<file path="src/rtl/dmu_sii_req_issuer_if.sv">
// DMU -> SII request issuer bus: core-side request handshake, SII
// header/payload bus and the SII write-ack credit return.
interface dmu_sii_req_issuer_if;
    logic         req_vld;
    logic         req_rdy;
    logic [1:0]   req_type;
    logic [127:0] req_hdr;
    logic [511:0] req_pld;
    logic [63:0]  req_be;

    logic         dmu_sii_hdr_vld;
    logic         dmu_sii_datareq;
    logic         dmu_sii_datareq16;
    logic         dmu_sii_reqbypass;
    logic [127:0] dmu_sii_data;
    logic [7:0]   dmu_sii_parity;
    logic [15:0]  dmu_sii_be;

    logic         sii_dmu_wrack_vld;
    logic [3:0]   sii_dmu_wrack_tag;

    // Issuer side
    modport slave (
        input  req_vld, req_type, req_hdr, req_pld, req_be,
        input  sii_dmu_wrack_vld, sii_dmu_wrack_tag,
        output req_rdy,
        output dmu_sii_hdr_vld, dmu_sii_datareq, dmu_sii_datareq16,
        output dmu_sii_reqbypass, dmu_sii_data, dmu_sii_parity, dmu_sii_be
    );

    // Core / SII side
    modport master (
        output req_vld, req_type, req_hdr, req_pld, req_be,
        output sii_dmu_wrack_vld, sii_dmu_wrack_tag,
        input  req_rdy,
        input  dmu_sii_hdr_vld, dmu_sii_datareq, dmu_sii_datareq16,
        input  dmu_sii_reqbypass, dmu_sii_data, dmu_sii_parity, dmu_sii_be
    );
endinterface

</file>
<file path="src/rtl/dmu_sii_req_issuer.sv">
// DMU -> SII inbound request issuer. Serialises buffered DMA read/write,
// Mondo and PIO-completion requests onto the SII header/payload bus and
// gates DMA-class requests on SII credits and per-tag outstanding state.
module dmu_sii_req_issuer #(
    parameter int unsigned CREDITS = 16
) (
    input  logic                 iol2clk,
    input  logic                 rst,
    dmu_sii_req_issuer_if.slave  bus,
    output logic [4:0]           credit_cnt,
    output logic                 credit_err
);
    typedef enum logic [1:0] {IDLE, HDR, PLD} state_t;
    typedef enum logic [1:0] {T_RD = 2'b00, T_WR = 2'b01, T_MONDO = 2'b10, T_PIO = 2'b11} req_t;

    localparam logic [4:0] CRED_MAX = 5'(CREDITS);

    state_t       state_q, state_d;
    logic [1:0]   beat_q, beat_d;
    req_t         type_q;
    logic [127:0] hdr_q;
    logic [511:0] pld_q;
    logic [63:0]  be_q;
    logic [15:0]  outstanding_q, outstanding_d;
    logic [4:0]   credit_d;
    logic         err_set;
    logic         free, accept, dma_acc, wr_hit, overflow;
    logic [1:0]   last_beat;
    logic [3:0]   tag;
    logic [127:0] data;

    // Interface availability and request acceptance
    always_comb begin
        last_beat   = (type_q == T_WR) ? 2'd3 : 2'd0;
        free        = (state_q == IDLE) ||
                      (state_q == HDR && type_q == T_RD) ||
                      (state_q == PLD && beat_q == last_beat);
        tag         = bus.req_hdr[67:64];
        bus.req_rdy = !rst && free &&
                      (bus.req_type == T_PIO || (credit_cnt != '0 && !outstanding_q[tag]));
        accept      = bus.req_vld && bus.req_rdy;
        dma_acc     = accept && (bus.req_type != T_PIO);
    end

    // State register and beat counter
    always_ff @(posedge iol2clk) begin
        if (rst) begin
            state_q <= IDLE;
            beat_q  <= '0;
        end else begin
            state_q <= state_d;
            beat_q  <= beat_d;
        end
    end

    // Next-state logic
    always_comb begin
        state_d = state_q;
        beat_d  = beat_q;
        case (state_q)
            IDLE: if (accept) state_d = HDR;
            HDR: begin
                beat_d = '0;
                if (type_q == T_RD) state_d = accept ? HDR : IDLE;
                else                state_d = PLD;
            end
            PLD: begin
                if (beat_q == last_beat) state_d = accept ? HDR : IDLE;
                else                     beat_d  = beat_q + 2'd1;
            end
            default: state_d = IDLE;
        endcase
    end

    // Capture request fields at accept so the core may move on
    always_ff @(posedge iol2clk) begin
        if (rst) begin
            type_q <= T_RD;
            hdr_q  <= '0;
            pld_q  <= '0;
            be_q   <= '0;
        end else if (accept) begin
            type_q <= req_t'(bus.req_type);
            hdr_q  <= bus.req_hdr;
            pld_q  <= bus.req_pld;
            be_q   <= bus.req_be;
        end
    end

    // Credit / outstanding-tag bookkeeping; a same-tag set beats the clear
    always_comb begin
        wr_hit        = bus.sii_dmu_wrack_vld && outstanding_q[bus.sii_dmu_wrack_tag];
        overflow      = wr_hit && !dma_acc && (credit_cnt >= CRED_MAX);
        err_set       = (bus.sii_dmu_wrack_vld && !wr_hit) || overflow;
        outstanding_d = outstanding_q;
        if (wr_hit)  outstanding_d[bus.sii_dmu_wrack_tag] = 1'b0;
        if (dma_acc) outstanding_d[tag] = 1'b1;
        credit_d = credit_cnt;
        case ({wr_hit && !overflow, dma_acc})
            2'b10:   credit_d = credit_cnt + 5'd1;
            2'b01:   credit_d = credit_cnt - 5'd1;
            default: credit_d = credit_cnt;
        endcase
    end

    // Credit registers and sticky error
    always_ff @(posedge iol2clk) begin
        if (rst) begin
            credit_cnt    <= CRED_MAX;
            outstanding_q <= '0;
            credit_err    <= 1'b0;
        end else begin
            credit_cnt    <= credit_d;
            outstanding_q <= outstanding_d;
            if (err_set) credit_err <= 1'b1;
        end
    end

    // SII bus drive: header cycle, payload beats, zero when idle
    always_comb begin
        bus.dmu_sii_hdr_vld   = 1'b0;
        bus.dmu_sii_datareq   = 1'b0;
        bus.dmu_sii_datareq16 = 1'b0;
        bus.dmu_sii_reqbypass = 1'b0;
        bus.dmu_sii_be        = '0;
        data                  = '0;
        case (state_q)
            HDR: begin
                bus.dmu_sii_hdr_vld   = 1'b1;
                data                  = hdr_q;
                bus.dmu_sii_datareq   = (type_q != T_RD);
                bus.dmu_sii_datareq16 = (type_q == T_MONDO) || (type_q == T_PIO);
                bus.dmu_sii_reqbypass = (type_q == T_PIO);
            end
            PLD: begin
                data           = pld_q[{beat_q, 7'd0} +: 128];
                bus.dmu_sii_be = (type_q == T_WR) ? be_q[{beat_q, 4'd0} +: 16] : '1;
            end
            default: ;
        endcase
        bus.dmu_sii_data = data;
        for (int unsigned i = 0; i < 8; i++)
            bus.dmu_sii_parity[i] = ^data[16*i +: 16];
    end
endmodule
</file>
<file path="src/flat_wrapper.sv">
// flat-port wrapper written by rule: the top's interface ports become plain ports
module dmu_sii_req_issuer_flat 
#(
    parameter int unsigned CREDITS = 16
)
  (iol2clk, rst, credit_cnt, credit_err, bus_req_vld, bus_req_type, bus_req_hdr, bus_req_pld, bus_req_be, bus_sii_dmu_wrack_vld, bus_sii_dmu_wrack_tag, bus_req_rdy, bus_dmu_sii_hdr_vld, bus_dmu_sii_datareq, bus_dmu_sii_datareq16, bus_dmu_sii_reqbypass, bus_dmu_sii_data, bus_dmu_sii_parity, bus_dmu_sii_be);
  dmu_sii_req_issuer_if bus_i ();
  input  logic iol2clk;
  input  logic rst;
  output logic [4:0] credit_cnt;
  output logic credit_err;
  input wire logic [$bits(bus_i.req_vld)-1:0] bus_req_vld;
  input wire logic [$bits(bus_i.req_type)-1:0] bus_req_type;
  input wire logic [$bits(bus_i.req_hdr)-1:0] bus_req_hdr;
  input wire logic [$bits(bus_i.req_pld)-1:0] bus_req_pld;
  input wire logic [$bits(bus_i.req_be)-1:0] bus_req_be;
  input wire logic [$bits(bus_i.sii_dmu_wrack_vld)-1:0] bus_sii_dmu_wrack_vld;
  input wire logic [$bits(bus_i.sii_dmu_wrack_tag)-1:0] bus_sii_dmu_wrack_tag;
  output wire logic [$bits(bus_i.req_rdy)-1:0] bus_req_rdy;
  output wire logic [$bits(bus_i.dmu_sii_hdr_vld)-1:0] bus_dmu_sii_hdr_vld;
  output wire logic [$bits(bus_i.dmu_sii_datareq)-1:0] bus_dmu_sii_datareq;
  output wire logic [$bits(bus_i.dmu_sii_datareq16)-1:0] bus_dmu_sii_datareq16;
  output wire logic [$bits(bus_i.dmu_sii_reqbypass)-1:0] bus_dmu_sii_reqbypass;
  output wire logic [$bits(bus_i.dmu_sii_data)-1:0] bus_dmu_sii_data;
  output wire logic [$bits(bus_i.dmu_sii_parity)-1:0] bus_dmu_sii_parity;
  output wire logic [$bits(bus_i.dmu_sii_be)-1:0] bus_dmu_sii_be;
  assign bus_i.req_vld = bus_req_vld;
  assign bus_i.req_type = bus_req_type;
  assign bus_i.req_hdr = bus_req_hdr;
  assign bus_i.req_pld = bus_req_pld;
  assign bus_i.req_be = bus_req_be;
  assign bus_i.sii_dmu_wrack_vld = bus_sii_dmu_wrack_vld;
  assign bus_i.sii_dmu_wrack_tag = bus_sii_dmu_wrack_tag;
  assign bus_req_rdy = bus_i.req_rdy;
  assign bus_dmu_sii_hdr_vld = bus_i.dmu_sii_hdr_vld;
  assign bus_dmu_sii_datareq = bus_i.dmu_sii_datareq;
  assign bus_dmu_sii_datareq16 = bus_i.dmu_sii_datareq16;
  assign bus_dmu_sii_reqbypass = bus_i.dmu_sii_reqbypass;
  assign bus_dmu_sii_data = bus_i.dmu_sii_data;
  assign bus_dmu_sii_parity = bus_i.dmu_sii_parity;
  assign bus_dmu_sii_be = bus_i.dmu_sii_be;
  dmu_sii_req_issuer #(.CREDITS(CREDITS)) u_core (.iol2clk(iol2clk), .rst(rst), .bus(bus_i), .credit_cnt(credit_cnt), .credit_err(credit_err));
endmodule
</file>
<file path="config.mk">
export PLATFORM = ihp-sg13g2
export DESIGN_NAME = dmu_sii_req_issuer_flat
export DESIGN_NICKNAME = d
export VERILOG_FILES = /design/src/rtl/dmu_sii_req_issuer_if.sv /design/src/rtl/dmu_sii_req_issuer.sv /design/src/flat_wrapper.sv
export SDC_FILE = /design/constraint.sdc
export NUM_CORES = 2
export LEC_CHECK = 0
export BUFFER_PORTS_ARGS = -buffer_cell sg13g2_buf_2
export CORE_MARGIN = 22
export CORE_UTILIZATION = 40
export DETAILED_ROUTE_END_ITERATION = 8
export PLACE_DENSITY = 0.71
export SYNTH_ARGS = -nofsm -noshare
export SYNTH_HDL_FRONTEND = slang
export SYNTH_SLANG_ARGS = --single-unit
</file>
<file path="constraint.sdc">
create_clock -name iol2clk -period 1.8 [get_ports iol2clk]
set_input_delay 0.18 -clock iol2clk [delete_from_list [all_inputs] [get_ports iol2clk]]
set_output_delay 0.18 -clock iol2clk [all_outputs]
set_load 0.1 [all_outputs]
</file>
<file path="ihp-sg13g2_excerpts/config.mk">
# From ihp-sg13g2/config.mk (excerpt)
# The design's config.mk overrides what is set with ?=.
export DONT_USE_CELLS += \
sg13g2_lgcp_1 \
sg13g2_sighold \
sg13g2_slgcp_1 \
sg13g2_dfrbp_2
export MIN_ROUTING_LAYER    ?= Metal2
export MAX_ROUTING_LAYER    ?= Metal5
</file>
<file path="ihp-sg13g2_excerpts/tech.lef">
# From ihp-sg13g2/lef/sg13g2_tech.lef (excerpt)
LAYER Metal1
  TYPE ROUTING ;
  DIRECTION HORIZONTAL ;
  PITCH 0.42 ;
  WIDTH 0.16 ;
END Metal1
LAYER Metal2
  TYPE ROUTING ;
  DIRECTION VERTICAL ;
  PITCH 0.48 ;
  WIDTH 0.20 ;
END Metal2
LAYER Metal3
  TYPE ROUTING ;
  DIRECTION HORIZONTAL ;
  PITCH 0.42 ;
  WIDTH 0.20 ;
END Metal3
LAYER Metal4
  TYPE ROUTING ;
  DIRECTION VERTICAL ;
  PITCH 0.48 ;
  WIDTH 0.20 ;
END Metal4
LAYER Metal5
  TYPE ROUTING ;
  DIRECTION HORIZONTAL ;
  PITCH 0.42 ;
  WIDTH 0.20 ;
END Metal5
# From ihp-sg13g2/lef/sg13g2_stdcell.lef (excerpt)
SITE CoreSite
  CLASS CORE ;
  SIZE 0.48 BY 3.78 ;
END CoreSite
</file>
<file path="ihp-sg13g2_excerpts/setRC.tcl">
# From ihp-sg13g2/setRC.tcl (excerpt)
# kohm/um and pF/um, for estimates until the routed wires are extracted.
set_layer_rc -layer Metal2 -resistance 2.53519E-03 -capacitance 1.69121E-04
set_layer_rc -layer Metal3 -resistance 1.54329E-03 -capacitance 1.82832E-04
set_layer_rc -layer Metal4 -resistance 6.31424E-04 -capacitance 1.66454E-04
set_layer_rc -layer Metal5 -resistance 6.84051E-04 -capacitance 8.57431E-05
set_wire_rc -signal -resistance 2.07259E-03 -capacitance 1.73072E-04
set_wire_rc -clock -resistance 2.48603E-03 -capacitance 1.44812E-04
</file>
<file path="ihp-sg13g2_excerpts/cells.lib">
/* Excerpt of the cell library that the flow read, with its values unchanged. It holds, for a
   selection of cell families, the type with the most total area after synthesis. Some cells of the
   worst setup path after layout are included. Delay tables are given for some arcs of that path.
   Everything else is left out. */
/* ihp-sg13g2/lib/sg13g2_stdcell_typ_1p20V_25C.lib */
library (sg13g2_stdcell_typ_1p20V_25C) {
  delay_model : table_lookup;
  capacitive_load_unit (1,pf);
  leakage_power_unit : "1pW";
  time_unit : "1ns";
  voltage_unit : "1V";
  input_threshold_pct_fall : 50;
  input_threshold_pct_rise : 50;
  nom_temperature : 25;
  nom_voltage : 1.2;
  output_threshold_pct_fall : 50;
  output_threshold_pct_rise : 50;
  slew_lower_threshold_pct_fall : 20;
  slew_lower_threshold_pct_rise : 20;
  slew_upper_threshold_pct_fall : 80;
  slew_upper_threshold_pct_rise : 80;
  operating_conditions (sg13g2_stdcell_typ_1p20V_25C) {
    process : 1;
    temperature : 25;
    voltage : 1.2;
  }
  lu_table_template (TIMING_DELAY_7x7ds1) {
    variable_1 : input_net_transition;
    variable_2 : total_output_net_capacitance;
  }
  cell (sg13g2_buf_16) {
    area : 45.36;
    pin (X) {
      direction : "output";
      function : "A";
      timing () {
        related_pin : "A";
        timing_sense : positive_unate;
        timing_type : combinational;
        cell_rise (TIMING_DELAY_7x7ds1) {
          index_1 ("0.0186, 0.0966, 0.174, 0.3294, 0.6408, 1.263, 2.5074");
          index_2 ("0.001, 0.3744, 0.624, 1.0368, 1.728, 2.88, 4.8");
          values ( \
            "0.0559696, 0.129942, 0.174003, 0.246122, 0.366899, 0.567565, 0.901839", \
            "0.09361, 0.168776, 0.212744, 0.284899, 0.405533, 0.606663, 0.940961", \
            "0.118026, 0.195208, 0.238981, 0.311206, 0.431669, 0.632459, 0.966917", \
            "0.153532, 0.234971, 0.278392, 0.350112, 0.470125, 0.670778, 1.00496", \
            "0.20233, 0.294003, 0.336776, 0.408536, 0.527923, 0.72739, 1.06152", \
            "0.267844, 0.375442, 0.419163, 0.490642, 0.60992, 0.808407, 1.14129", \
            "0.357741, 0.487835, 0.534002, 0.609052, 0.728364, 0.926306, 1.25873" \
          );
        }
      }
    }
    pin (A) {
      direction : "input";
      capacitance : 0.0170499;
    }
  }
  cell (sg13g2_dfrbpq_1) {
    area : 48.9888;
    cell_leakage_power : 510.516;
    pin (Q) {
      direction : "output";
      function : "IQ";
    }
    pin (CLK) {
      direction : "input";
      capacitance : 0.00276968;
    }
    pin (D) {
      direction : "input";
      capacitance : 0.00141962;
    }
    pin (RESET_B) {
      direction : "input";
      capacitance : 0.00508666;
    }
    ff (IQ,IQN) {
      clear : "RESET_B'";
      clocked_on : "CLK";
      next_state : "D";
    }
  }
  cell (sg13g2_dfrbpq_2) {
    area : 50.8032;
    pin (Q) {
      direction : "output";
      function : "IQ";
      timing () {
        related_pin : "CLK";
        timing_sense : non_unate;
        timing_type : rising_edge;
        cell_rise (TIMING_DELAY_7x7ds1) {
          index_1 ("0.0186, 0.0966, 0.174, 0.3294, 0.6408, 1.263, 2.5074");
          index_2 ("0.001, 0.0468, 0.078, 0.1296, 0.216, 0.36, 0.6");
          values ( \
            "0.167479, 0.239245, 0.282804, 0.354412, 0.474129, 0.673521, 1.006", \
            "0.205028, 0.276785, 0.320311, 0.392013, 0.511729, 0.711206, 1.04357", \
            "0.230715, 0.302456, 0.345941, 0.417511, 0.537241, 0.736556, 1.0695", \
            "0.269105, 0.340814, 0.384362, 0.455974, 0.575667, 0.774967, 1.10725", \
            "0.3243, 0.396061, 0.439583, 0.511148, 0.630938, 0.830225, 1.16242", \
            "0.400433, 0.47233, 0.515871, 0.587529, 0.707205, 0.906748, 1.23883", \
            "0.502744, 0.575123, 0.618683, 0.690349, 0.810033, 1.00941, 1.34157" \
          );
        }
      }
    }
    pin (CLK) {
      direction : "input";
      capacitance : 0.00277906;
    }
    pin (D) {
      direction : "input";
      capacitance : 0.00142328;
    }
    pin (RESET_B) {
      direction : "input";
      capacitance : 0.00513072;
    }
    ff (IQ,IQN) {
      clear : "RESET_B'";
      clocked_on : "CLK";
      next_state : "D";
    }
  }
  cell (sg13g2_inv_2) {
    area : 7.2576;
    pin (Y) {
      direction : "output";
      function : "!(A)";
      timing () {
        related_pin : "A";
        timing_sense : negative_unate;
        timing_type : combinational;
        cell_fall (TIMING_DELAY_7x7ds1) {
          index_1 ("0.0186, 0.0966, 0.174, 0.3294, 0.6408, 1.263, 2.5074");
          index_2 ("0.001, 0.0468, 0.078, 0.1296, 0.216, 0.36, 0.6");
          values ( \
            "0.0173028, 0.0716669, 0.106156, 0.163123, 0.258475, 0.417396, 0.68226", \
            "0.0342181, 0.117249, 0.15504, 0.213225, 0.308645, 0.46743, 0.732307", \
            "0.0429622, 0.15119, 0.195612, 0.259395, 0.357625, 0.516723, 0.781222", \
            "0.0539328, 0.201876, 0.259013, 0.336465, 0.4471, 0.613105, 0.878538", \
            "0.0687964, 0.27678, 0.354385, 0.456963, 0.594909, 0.787725, 1.07158", \
            "0.0883517, 0.380479, 0.491683, 0.632519, 0.819937, 1.06572, 1.40555", \
            "0.113438, 0.515765, 0.676644, 0.88139, 1.14059, 1.48104, 1.92428" \
          );
        }
      }
    }
    pin (A) {
      direction : "input";
      capacitance : 0.00567488;
    }
  }
  cell (sg13g2_mux4_1) {
    area : 38.1024;
    cell_leakage_power : 464.975;
    pin (X) {
      direction : "output";
      function : "(A0*(!S0*!S1))+(A1*(S0*!S1))+(A2*(!S0*S1))+(A3*(S0*S1))";
    }
    pin (A0) {
      direction : "input";
      capacitance : 0.0027824;
    }
    pin (A1) {
      direction : "input";
      capacitance : 0.00275974;
    }
    pin (A2) {
      direction : "input";
      capacitance : 0.00278105;
    }
    pin (A3) {
      direction : "input";
      capacitance : 0.00284281;
    }
    pin (S0) {
      direction : "input";
      capacitance : 0.00824878;
    }
    pin (S1) {
      direction : "input";
      capacitance : 0.00501805;
    }
  }
  cell (sg13g2_nand2_1) {
    area : 7.2576;
    cell_leakage_power : 81.2456;
    pin (Y) {
      direction : "output";
      function : "!(A*B)";
    }
    pin (A) {
      direction : "input";
      capacitance : 0.00288593;
    }
    pin (B) {
      direction : "input";
      capacitance : 0.00297812;
    }
  }
}
</file>
* The excerpt's cells in the synthesized netlist
** Instances and area
- dfrbpq_1 :: count 732, total area 35859.8 sq um
- nand2_1 :: count 1206, total area 8752.7 sq um
- mux4_1 :: count 135, total area 5143.8 sq um
- buf_16 :: count 29, total area 1315.4 sq um
- other types (30) :: count 1914, total area 20857.6 sq um
- all cells :: count 4016, total area 71929.4 sq um

* Slew, load and delay along the final worst setup path
Loads are pin plus wire capacitance. Wire resistance can move a delay away from a plain table lookup.
** Start of the path
- Path type :: reg-to-output
- Clock arrival at the launching flip-flop :: 0.3550 ns
** Arc by arc
- dfrbpq_2 :: arc CLK -> Q, transitions rise -> rise, input wire delay 0.0000 ns, input transition 0.0244 ns, load capacitance 0.0190 pF, cell delay 0.1984 ns
- buf_16 :: arc A -> X, transitions rise -> rise, input wire delay 0.0002 ns, input transition 0.0510 ns, load capacitance 0.0598 pF, cell delay 0.0827 ns
- buf_16 :: arc A -> X, transitions rise -> rise, input wire delay 0.0009 ns, input transition 0.0293 ns, load capacitance 0.0852 pF, cell delay 0.0749 ns
- buf_2 :: arc A -> X, transitions rise -> rise, input wire delay 0.0046 ns, input transition 0.0350 ns, load capacitance 0.0185 pF, cell delay 0.0907 ns
- buf_16 :: arc A -> X, transitions rise -> rise, input wire delay 0.0002 ns, input transition 0.0480 ns, load capacitance 0.0535 pF, cell delay 0.0804 ns
- buf_16 :: arc A -> X, transitions rise -> rise, input wire delay 0.0004 ns, input transition 0.0278 ns, load capacitance 0.1109 pF, cell delay 0.0804 ns
- mux4_1 :: arc S0 -> X, transitions rise -> fall, input wire delay 0.0027 ns, input transition 0.0405 ns, load capacitance 0.0056 pF, cell delay 0.2227 ns
- a22oi_1 :: arc B2 -> Y, transitions fall -> rise, input wire delay 0.0001 ns, input transition 0.0452 ns, load capacitance 0.0156 pF, cell delay 0.1464 ns
- buf_1 :: arc A -> X, transitions rise -> rise, input wire delay 0.0001 ns, input transition 0.1646 ns, load capacitance 0.0119 pF, cell delay 0.1337 ns
- buf_1 :: arc A -> X, transitions rise -> rise, input wire delay 0.0002 ns, input transition 0.0599 ns, load capacitance 0.0058 pF, cell delay 0.0813 ns
- buf_1 :: arc A -> X, transitions rise -> rise, input wire delay 0.0001 ns, input transition 0.0339 ns, load capacitance 0.0122 pF, cell delay 0.0890 ns
- buf_1 :: arc A -> X, transitions rise -> rise, input wire delay 0.0004 ns, input transition 0.0581 ns, load capacitance 0.0061 pF, cell delay 0.0814 ns
- buf_1 :: arc A -> X, transitions rise -> rise, input wire delay 0.0001 ns, input transition 0.0350 ns, load capacitance 0.0084 pF, cell delay 0.0783 ns
- buf_1 :: arc A -> X, transitions rise -> rise, input wire delay 0.0001 ns, input transition 0.0431 ns, load capacitance 0.0065 pF, cell delay 0.0764 ns
- buf_1 :: arc A -> X, transitions rise -> rise, input wire delay 0.0001 ns, input transition 0.0362 ns, load capacitance 0.0102 pF, cell delay 0.0841 ns
- buf_1 :: arc A -> X, transitions rise -> rise, input wire delay 0.0002 ns, input transition 0.0502 ns, load capacitance 0.0047 pF, cell delay 0.0740 ns
- buf_1 :: arc A -> X, transitions rise -> rise, input wire delay 0.0000 ns, input transition 0.0297 ns, load capacitance 0.0100 pF, cell delay 0.0806 ns
- inv_2 :: arc A -> Y, transitions rise -> fall, input wire delay 0.0002 ns, input transition 0.0491 ns, load capacitance 0.0293 pF, cell delay 0.0637 ns
- buf_16 :: arc A -> X, transitions fall -> fall, input wire delay 0.0010 ns, input transition 0.0562 ns, load capacitance 0.1146 pF, cell delay 0.0984 ns
** At the end point
- Data arrival time :: 2.2902 ns
- Required time :: 1.6200 ns
- Slack :: -0.6702 ns

==> impl_metrics.tcl <==
set metrics [dict create \
    status "complete, but fails checks" \
    violations "max-fanout violations, negative setup slack" \
    grt-ovfl-total 0 \
    drtAntennaViolNets 0 \
    seqCellArea_mm2 0.0359 \
    antenna_found_initial 1 \
    clock_skew_ns 0.0103 \
    cts.htree.levels 4 \
    wire_per_inst_um 36.1 \
    crit_path_start "u_core.beat_q[0]$_SDFFE_PP0P_" \
    ys.warnings.count 1 \
    synthTopCellsByArea "dfrbpq_1 (50%), nand2_1 (12%), mux4_1 (7.2%), a21oi_1 (6.7%), a21oi_2 (4.0%)" \
    firstDrtPassIters 8 \
    placed_cells 6024 \
    grt_setup_unrepaired "true" \
    ys_ff_latch 732 \
    core_mm2 0.179 \
    synth.largest_area_cell "dfrbpq_1" \
    worstSkewPairLatency_ns 0.36 \
    hold_ws_ns 0.0744 \
    drc 0 \
    avgViaCountPerCell 6.07 \
    instances_no_fill 6953 \
    path_clk_slew_ns 0.02 \
    worstPathArrival_ns 2.29 \
    synth_cells 4016 \
    reg2reg_from "u_core.beat_q[0]$_SDFFE_PP0P_" \
    die_area_mm2 0.219 \
    crit_fanout 8 \
    syn_avg_cell_area_um2 17.9 \
    grt_pass1_wl_um 349000 \
    leakagePower_uw 5.37 \
    start_kind "register" \
    finalWirelength_um 251000 \
    cts_tree "built" \
    hold_viol 0 \
    clockBufferDepth 3 \
    synthTopCellsByCount "nand2_1 (1206), dfrbpq_1 (732), a21oi_1 (533), nand2_2 (229), a21oi_2 (200)" \
    crit_type "reg2out" \
    finalMaxSlewViolations 0 \
    nFillCells 7682 \
    drive_gt1_frac 0.292 \
    yosys_most_used_dff "dfrbpq_1" \
    drv_fanout 1 \
    maxCapViolations 0 \
    end_kind "primary output" \
    hp-start "bus_req_pld[307]" \
    worst_pin_slew_ns 0.334 \
    start_util 0.401 \
    first_global_vias 41600 \
    vdd_ir_drop_max_v 0.0229 \
    finalCritPeriodShare 1.37 \
    die_y_um 468 \
    ys_seq_area_frac 0.499 \
    report.final.setup_viol 775 \
    cts_buffers 109 \
    cp.required_ns 1.62 \
    routed-via-count 42200 \
    nWellTaps 0 \
    grt_start_max_net_pins 17 \
    syn_to_final_growth_pct 60.0 \
    multiInputGateArea_mm2 0.0308 \
    nets 7663 \
    synth.most_common_cell "nand2_1" \
    fmax_ghz 0.405 \
    cts_root_buf "buf_16" \
    drtIter0Drc 3854 \
    synth_top_area_share 0.499 \
    dp_hpwl_um 172000 \
    ys_types 34 \
    netlist_area_mm2 0.0719 \
    worstHoldPathType "in2reg" \
    die_width_um 468 \
    grt_usage 0.140 \
    io-pin-count 877 \
    fin_ws_ns -0.670 \
    num_rows 112 \
    min_period_ns 2.47 \
    max_slew_margin 0.867 \
    clock-sinks 732 \
    power_density_mw_per_mm2 434 \
    gp_congestion 0.615 \
    portBuffers 876 \
]
==> routing by layer <==
metal / wire length, um / up-vias / part of all wire / global-route usage
Metal1: - / 19400 / - / -
Metal2: 126000 / 20200 / 0.50 / 0.353
Metal3: 97200 / 2606 / 0.39 / 0.196
Metal4: 28300 / 33 / 0.11 / 0.0313
Metal5: 138 / - / 0.00055 / 0
==> stage by stage <==
| stage | area (um2) | util | total power [uW] | setup slack, ns | setup TNS (ns) |
|---|---|---|---|---|---|
| after CTS | 113000 | 0.630 | 49000 | -0.629 | -52.35 |
| after floorplan | 77700 | - | 29900 | -0.205 | -1.67 |
| after detailed placement | 94200 | 0.525 | 33700 | -0.564 | -90.34 |
| after global routing | 115000 | 0.641 | 51100 | -0.900 | -198.76 |
| final | 115000 | 0.641 | 49900 | -0.670 | -68.71 |
| after global placement | 94100 | 0.524 | 33500 | -0.240 | -19.77 |
==> timing repair <==
action / in CTS / in global routing
resized for setup: 210 / 285
hold buffers: 695 / 1
setup endpoints to repair: 825 / 880
pin swaps: 89 / 91
endpoints found under the hold margin: 694 / 1
setup buffers: 89 / 60
==> where the power goes <==
part / total [uW] / internal (uW) / switching, uW
registers: 24600 / 23900 / 623
clock network: 14200 / 9120 / 5070
logic: 11100 / 5380 / 5740
total: 49900 / 38400 / 11400
==> final timing paths <==
check                                                          to  slack [ns]  depth (start not counted)
worst max-delay path                         bus_dmu_sii_data[84]       -0.67                         18
worst min-delay path               u_core.pld_q[307]$_SDFFE_PP0P_        0.07                          3
worst max register to register  u_core.credit_cnt[1]$_SDFFE_PP0P_       -0.27                         16
worst min register to register     u_core.pld_q[374]$_SDFFE_PP0P_        0.30                          2
==> final cells by class <==
class,instances,area share
diodes,1,0.0000473
clock buffers,113,0.0445
clock inverters,1,0.0000946
inverters,140,0.00752
multi-input cells,2798,0.268
flip-flops and latches,732,0.312
tie cells,732,0.0462
repair buffers,2436,0.322
==> sequential cells by signal (all words and copies together) (netlist names) <==
register              cells
u_core.pld_q            512
u_core.be_q              64
u_core.type_q             2
u_core.beat_q             2
u_core.outstanding_q     16
u_core.credit_err         1
u_core.state_q            2
u_core.hdr_q            128
u_core.credit_cnt         5
==> layout by cell type, fill, tap and decap left out, drive strengths merged, types with 6 or more instances in the layout <==
cell type / count
buf: 1853
nand2: 1435
a21oi: 733
tiehi: 732
dfrbpq: 732
dlygate4sd3: 696
a22oi: 163
inv: 141
mux4: 135
xnor2: 80
xor2: 73
o21ai: 55
mux2: 41
nor2: 25
nand3: 9
nor2b: 9
nor3: 8
or2: 6
==> worst max-delay path, cell delays in order (launching register included) <==
cell      delay [ns]
dfrbpq_2        0.20
buf_16          0.08
buf_16          0.07
buf_2           0.09
buf_16          0.08
buf_16          0.08
mux4_1          0.22
a22oi_1         0.15
buf_1           0.13
buf_1           0.08
buf_1           0.09
buf_1           0.08
buf_1           0.08
buf_1           0.08
buf_1           0.08
buf_1           0.07
buf_1           0.08
inv_2           0.06
buf_16          0.10
==> kinds of logic after synthesis <==
| logic type | count (synthesis) | synth area share |
|---|---|---|
| compound gates | 955 | 0.140 |
| other cells | 1 | 0.000101 |
| mux | 176 | 0.0819 |
| xor+xnor | 153 | 0.0309 |
| simple gates | 1514 | 0.167 |
| buf+inv | 485 | 0.0820 |
| flops | 732 | 0.499 |
Note: power is estimated with default switching activity, not from simulation.
